**config.mk**
```make
export PLATFORM = asap7
export DESIGN_NAME = sarray_storec_drain
export DESIGN_NICKNAME = d
export VERILOG_FILES = /design/src/rtl/sarray_storec_drain.sv
export SDC_FILE = /design/constraint.sdc
export NUM_CORES = 2
export LEC_CHECK = 0
export BUFFER_PORTS_ARGS = -buffer_cell BUFx2_ASAP7_75t_R
export CAP_MARGIN = 20
export CORE_MARGIN = 1
export CORE_UTILIZATION = 45
export CORNER = WC
export DETAILED_ROUTE_END_ITERATION = 6
export PLACE_DENSITY = 0.7
export SLEW_MARGIN = 20
export SYNTH_ARGS = -nofsm -noshare
export SYNTH_HDL_FRONTEND = slang
export SYNTH_SLANG_ARGS = --single-unit
```
**constraint.sdc**
```tcl
# times in ps, capacitances in fF
create_clock -name clk -period 802 [get_ports clk]
set_clock_uncertainty 10 [all_clocks]
set_input_delay 40.1 -clock clk [delete_from_list [all_inputs] [get_ports clk]]
set_output_delay 40.1 -clock clk [all_outputs]
set_load 5 [all_outputs]
```
**src/rtl/sarray_storec_drain.sv**
```systemverilog
// Drains C-tile rows from the systolic array bottom edge into a credit-managed FIFO and writes them out.
// Optional build macro: SARRAY_DRAIN_CNT_CHECK_EN enables bot_cnt_i row-tag checking.
module sarray_storec_drain #(
    parameter int DATA_W     = 512,
    parameter int CNT_W      = 8,
    parameter int ADDR_W     = 32,
    parameter int FIFO_DEPTH = 8,
    parameter int ROW_STRIDE = 64
) (
    input  logic              clk,
    input  logic              rst,
    input  logic              start_i,
    input  logic [CNT_W-1:0]  rows_i,
    input  logic [ADDR_W-1:0] base_addr_i,
    output logic              busy_o,
    output logic              done_o,
    output logic              post_storec_valid_o,
    input  logic              bot_valid_i,
    input  logic [CNT_W-1:0]  bot_cnt_i,
    input  logic [DATA_W-1:0] bot_data_i,
    output logic              wr_valid_o,
    input  logic              wr_ready_i,
    output logic [ADDR_W-1:0] wr_addr_o,
    output logic [DATA_W-1:0] wr_data_o,
    output logic              err_o
);

    localparam int PTR_W = $clog2(FIFO_DEPTH);
    localparam int OCC_W = PTR_W + 1;

    typedef enum logic [1:0] {IDLE, ISSUE, WAIT, FIN} state_t;

    state_t            state, state_next;
    logic [CNT_W-1:0]  rows_q, req_cnt, rx_cnt, wr_cnt;
    logic [ADDR_W-1:0] base_q;
    logic [DATA_W-1:0] mem [FIFO_DEPTH];
    logic [PTR_W-1:0]  wr_ptr, rd_ptr;
    logic [OCC_W-1:0]  occ;
    logic              err_q;

    logic [CNT_W-1:0]  inflight;
    logic [CNT_W:0]    committed;
    logic              fifo_full, fifo_empty;
    logic              push, pop, issue, accept_start, rx_live, drop, tag_bad;

    assign accept_start = (state == IDLE) && start_i;
    assign fifo_full    = (occ == OCC_W'(FIFO_DEPTH));
    assign fifo_empty   = (occ == '0);
    assign pop          = !fifo_empty && wr_ready_i;
    assign rx_live      = bot_valid_i && (state != IDLE);
    assign push         = rx_live && (!fifo_full || pop);
    assign drop         = bot_valid_i && !push;

    // Slots already spoken for: buffered rows plus rows requested but not yet returned.
    // The array cannot stall, so a request only goes out when a slot is guaranteed.
    assign inflight  = req_cnt - rx_cnt;
    assign committed = {1'b0, inflight} + (CNT_W+1)'(occ);
    assign issue     = (state == ISSUE) && (req_cnt < rows_q) &&
                       (committed < (CNT_W+1)'(FIFO_DEPTH));

`ifdef SARRAY_DRAIN_CNT_CHECK_EN
    assign tag_bad = rx_live && (bot_cnt_i != rx_cnt);
`else
    logic unused_cnt;
    assign unused_cnt = ^bot_cnt_i;
    assign tag_bad    = 1'b0;
`endif

    always_comb begin
        state_next = state;
        case (state)
            IDLE:    if (start_i) state_next = (rows_i == '0) ? FIN : ISSUE;
            ISSUE:   if (req_cnt == rows_q) state_next = WAIT;
            WAIT:    if (wr_cnt == rows_q) state_next = FIN;
            FIN:     state_next = IDLE;
            default: state_next = IDLE;
        endcase
    end

    always_ff @(posedge clk) begin
        if (rst) begin
            state   <= IDLE;
            rows_q  <= '0;
            base_q  <= '0;
            req_cnt <= '0;
            rx_cnt  <= '0;
            wr_cnt  <= '0;
            wr_ptr  <= '0;
            rd_ptr  <= '0;
            occ     <= '0;
            err_q   <= 1'b0;
        end else begin
            state <= state_next;
            if (accept_start) begin
                rows_q  <= rows_i;
                base_q  <= base_addr_i;
                req_cnt <= '0;
                rx_cnt  <= '0;
                wr_cnt  <= '0;
                err_q   <= 1'b0;
            end else begin
                if (issue)          req_cnt <= req_cnt + 1'b1;
                if (rx_live)        rx_cnt  <= rx_cnt + 1'b1;
                if (pop)            wr_cnt  <= wr_cnt + 1'b1;
                if (drop || tag_bad) err_q  <= 1'b1;
            end
            if (push) wr_ptr <= wr_ptr + 1'b1;
            if (pop)  rd_ptr <= rd_ptr + 1'b1;
            if (push && !pop)      occ <= occ + 1'b1;
            else if (pop && !push) occ <= occ - 1'b1;
        end
    end

    // Row storage carries no reset; the head is masked while the FIFO is empty.
    always_ff @(posedge clk) begin
        if (push) mem[wr_ptr] <= bot_data_i;
    end

    assign busy_o              = (state != IDLE);
    assign done_o              = (state == FIN);
    assign post_storec_valid_o = issue;
    assign wr_valid_o          = !fifo_empty;
    assign wr_data_o           = fifo_empty ? '0 : mem[rd_ptr];
    assign wr_addr_o           = base_q + ADDR_W'(wr_cnt) * ADDR_W'(ROW_STRIDE);
    assign err_o               = err_q;

endmodule

```
Word-level counts from Yosys, hierarchy flattened
Memories as Yosys holds them, arrays and structs flattened. A register that Yosys moved wholly into a read port is not among the register bits.
Cells that the tools add are included.
{ "classes": {"mux": 12, "reduce_logical": 21, "n_addsub": 10, "order_cmp": 2, "eq_ne": 9} }
{ "ops": {"columns": ["op", "count"], "rows": [
  ["$mux 512", 1],
  ["$add 32x14->32", 1],
  ["$add 8x1->8 const B", 3],
  ["$eq 8x8->1", 2],
  ["$add 8x4->9", 1],
  ["$logic_and 1x1->1", 9],
  ["$lt 9x4->1 const B", 1],
  ["$logic_not 8->1", 1],
  ["$lt 8x8->1", 1],
  ["$mux 2", 4],
  ["$mux 4", 2],
  ["$pmux 2 s4", 1],
  ["$sub 8x8->8", 1],
  ["$add 3x1->3 const B", 2],
  ["$mux 3", 2],
  ["$add 4x1->4 const B", 1],
  ["$eq 2x2->1 const B", 2],
  ["$eq 4x4->1 const B", 1],
  ["$logic_not 1->1", 4],
  ["$logic_not 4->1", 1],
  ["$ne 2x2->1 const B", 2],
  ["$reduce_bool 2->1", 2],
  ["$sub 4x1->4 const B", 1],
  ["$reduce_and 3->1", 1],
  ["other kinds (6)", 7]
]} }
{ "word_totals": {"reg_bits": 77, "ram_bits": 4096, "inputBits": 565, "n_memories": 1} }
{ "mem_list": {"columns": ["name", "words", "width", "rd", "rd_ports_with_merged_regs", "write_ports", "line_no", "text"], "rows": [
  ["mem", 8, 512, 1, 1, 1, "36", "logic [DATA_W-1:0] mem [FIFO_DEPTH];"]
]} }

Depth between registers and ports, before layout
{ "depth": {"depth_word": 9, "ltp_mapped": 13, "mapped_depth_nobuf": 12} }

Worst setup path after synthesis
Ideal clock, no wire load.
{ "synth_timing": {"path_type": "register to output", "startpoint": "register wr_cnt[0]", "endpoint": "output port wr_addr_o[27]", "required_ps": 751.9, "stages_incl_launch_ff": 12, "path_slack_ps": 149.4, "path_buffers": 1, "t_arrival_ps": 602.5, "cell_sequence": "DFFHQNx1 -> BUFx2 -> NOR2x1 -> FAx1 -> MAJx2 -> OA221x2 -> AO211x2 -> AND2x4 -> OR3x1 -> OR3x1 -> OR3x1 -> XOR2x2"} }
{ "synth_between": {"elab_chain_cells": 1} }
{ "synth_lines": {"columns": ["item", "line_no", "text"], "rows": [
  ["start: declaration", "34", "logic [CNT_W-1:0] rows_q, req_cnt, rx_cnt, wr_cnt;"],
  ["start signal: assignment", "104", "if (pop) wr_cnt <= wr_cnt + 1'b1;"],
  ["$add 32x14->32", "124", "assign wr_addr_o = base_q + ADDR_W'(wr_cnt) * ADDR_W'(ROW_STRIDE);"],
  ["end: declaration", "23", "output logic [ADDR_W-1:0] wr_addr_o,"]
]} }
Every way passes these cells.

Worst setup path after layout
{ "layout_timing": {"startpoint": "register base_q[6]", "endpoint": "output port wr_addr_o[27]"} }
{ "layout_between": {"elab_chain_cells": 1} }
{ "layout_lines": {"columns": ["item", "line_no", "text"], "rows": [
  ["start: declaration", "35", "logic [ADDR_W-1:0] base_q;"],
  ["start signal: assignment", "96", "base_q <= base_addr_i;"],
  ["$add 32x14->32", "124", null]
]} }
Every way passes these cells.

==> out/results.tsv <==
metric	value	unit
final wirelength	72300	µm
M4 WL	9270	µm
Power Density	6230	nW/µm²
Min-Delay Path Class	in -> reg	
Seq/Total Area, Yosys	43.9	%
minimum clock period after layout	868	ps
dpl hpwl	41700	µm
number of fill cells	28079	
antenna diode instance count	0	
routed via count	215235	
CORE AREA	6140	µm²
CP Max Fanout	3	
number of CTS-inserted buffers	229	
share of layout cells above drive strength 1	34.0	%
Slew @ Worst Pin	264	ps
global-route wire length before repair	105000	µm
status	complete, but fails checks	
crit-path max cell delay	93	ps
yosys synthesis warning count	1	
GRT Total Usage	12.4	%
violated checks	negative setup slack	
FMAX	1150	MHz
Crit Path Class	reg -> out	
remaining global-route overflow	0	
worst hold slack	34.0	ps
Max Cap Viol	0	
startpoint types	flop	
post-synthesis register bit count	4176	
Die Wd	80.5	µm
wire length per cell	2.54	µm
Post-Synthesis Cell Area	2770	µm²
Worst EP arrival	818	ps
ys async rst share	0	%
Sinks on Clock Net	4176	
Lkg Pwr	43.5	µW
drt first pass iters	6	
starting density of the core	45.2	%
largest net degree at the start of global routing	98	
syn_area_per_cell	0.124	µm²
Setup Viol. Count Final	31	
Final period util	108	%
M2 Wirelength	26100	µm
Distinct cells, synth	48	
final hold violation count	0	
syn nets	22880	
WP buf/inv	1	
Crit. End Element	primary output	
max-slew violation count	0	
Nets	27788	
vias per cell	7.57	
Gate Count Post-Synth	22310	
CTS tree	done	
drc violations	0	
CTS clk-pin slew, worst paths	28	ps
CTS root buf	BUFx16f	
critical-path cell list	NOR2x1 > FAx1 > MAJx2 > OA221x2 > AO211x2 > AND2x4 > OR3x1 > OR3x1 > OR3x1 > XOR2x2 > BUFx6f	
# port buffers	1105	
CTS H-tree depth	4	
vias in the first global route	188558	
Worst slew margin	17.5	%
RSZ-0062 raised after global routing	yes	
WP data required	752	ps
GPL Wtd Cong	0.570	
later-pin clock latency in the skew report	191	ps
peak supply drop	3.21	mV
final worst setup slack	-66.4	ps
CP top delay family	simple AND/OR/NAND/NOR gates	
Worst path most repeated cell	OR3x1	
placement row count	290	
TNS Setup	-657	ps
CP max-delay cell	DFFHQNx1	
P&R area growth vs syn	20.6	%
Starting DRT DRC Count	4828	
Die H	80.5	µm
CTS Buffer Depth	4	
Area after DPL	2810	µm²
dominant synthesized flop cell	DFFHQNx1	
routed wl M3	35000	µm
Final Instance Area	3350	µm²
DIE AREA	6480	µm²
Final ANT Viol Nets	0	
num ports	1114	
## cell usage after synthesis, types with 2 or more instances
cell type | number | share of area, %
AND2x2 | 20 | 0.063
AND2x4 | 3 | 0.016
AND3x1 | 548 | 1.7
AND4x1 | 2 | 0.0074
AND5x1 | 2 | 0.0084
AO21x1 | 4110 | 13
AO31x2 | 2 | 0.017
AOI211x1 | 2 | 0.013
AOI21x1 | 8 | 0.034
BUFx12f | 9 | 0.085
BUFx2 | 1424 | 3.7
BUFx3 | 157 | 0.50
BUFx4f | 94 | 0.40
BUFx6f | 153 | 0.80
DFFHQNx1 | 4176 | 44
FAx1 | 5 | 0.037
INVx1 | 2096 | 3.3
INVx2 | 2 | 0.0042
MAJx2 | 13 | 0.061
NAND2x1 | 2106 | 6.6
NAND2x2 | 3 | 0.016
NOR2x1 | 4105 | 13
OA211x2 | 2100 | 8.8
OA21x2 | 11 | 0.040
OA22x2 | 2 | 0.011
OA31x2 | 2 | 0.016
OAI21x1 | 7 | 0.029
OAI22x1 | 2 | 0.011
OR2x2 | 13 | 0.041
OR3x1 | 1061 | 3.3
OR4x1 | 4 | 0.015
OR5x1 | 4 | 0.017
XNOR2x2 | 21 | 0.12
XOR2x2 | 29 | 0.17
## state kept, by name (all words and copies together), names as in the netlist, named ones only
register / flops
base_q: 32
err_o: 1
mem: 4096
occ: 4
rd_ptr: 3
req_cnt: 8
rows_q: 8
rx_cnt: 8
state: 2
wr_cnt: 8
wr_ptr: 3
## cells by family (layout without fill, tap and decap cells)
logic type                 after synthesis  after routing  synth area share, %
AOI/OAI and AO/OA                     6253           6253                 22.0
xor gates and xnor gates                50             50                0.289
adders and majority gates               18             18               0.0983
buffers and inverters                 3938           9042                 8.84
DFF                                   4176           4176                 43.9
and+or+nand+nor                       7875           7875                 24.9
## per-stage QoR
step / setup WS, ps / cells / power [µW] / util [%]
after floorplan: 149 / 22310 / 13600 / -
after global placement: 95.3 / 23338 / 15200 / 45.7
after detailed placement: 97.4 / 23338 / 15200 / 45.7
after CTS: -56.6 / 28257 / 20400 / 53.7
after global routing: -91.3 / 28432 / 21400 / 54.5
final: -66.4 / 28432 / 20800 / 54.5
## where the power goes
part / total, µW / internal (µW) / switching (µW)
clock: 4510 / 2740 / 1770
combinational: 8890 / 4460 / 4400
sequential: 7440 / 6680 / 749
## per-layer routing
layer  track usage (%)  vias to the layer above  part of all wire (%)
M1                   -                    83021                     -
M2                29.7                   116552                    36
M3                25.5                    14167                    48
M4                3.01                     1481                    13
M5                2.04                       14                   2.7
M6                   0                        0                0.0041
M7                   0                        -                     0
## final timing paths
check	startpoint	to	slack (ps)	cells after the start
max reg2reg	state[0]	mem[3][195]	-1	10
min reg2reg	mem[3][233]	mem[3][233]	97	2
max	base_q[6]	wr_addr_o[27]	-66	11
min	rst	rd_ptr[0]	34	8
## timing repair
action / 4_1_cts / 5_1_grt
endpoints found under the setup margin: 530 / 409
pin swaps: 38 / 149
gates cloned: 49 / 90
resized for setup: 739 / 728
setup buffers: 34 / 87
hold endpoints to repair: 4176 / 0
hold buffers: 4409 / 0
## tightest hold or removal path, stage by stage
cell and delay [ps]:
BUFx2 20, BUFx2 24, BUFx2 23, BUFx2 24, BUFx2 23, BUFx2 35, INVx2 26, AND3x1 28
## layout by cell type, fill, tap and decap left out, drive strengths merged, types with 4 or more instances in the layout
cell	count
OR5	4
FA	5
OA211	2100
OR4	4
NOR2	4105
AND2	23
AO21	4110
OA21	11
BUF	6885
OR3	1061
CKINVDC	13
OR2	14
XNOR2	21
OAI21	7
INV	2144
DFFHQN	4176
AND3	549
MAJ	13
NAND2	2109
XOR2	29
AOI21	8
## area by class of cell
type                    count  area, µm²  area share (%)
flip-flops and latches   4176       1220            36.4
clock inverters            57       8.91           0.266
inverters                2100       92.5            2.77
multi-input cells       14196       1320            39.3
repair buffers           6515        557            16.6
clock buffers             370        124            3.70
well taps                1018       29.7           0.887
Note: power is estimated with default switching activity, not from simulation.
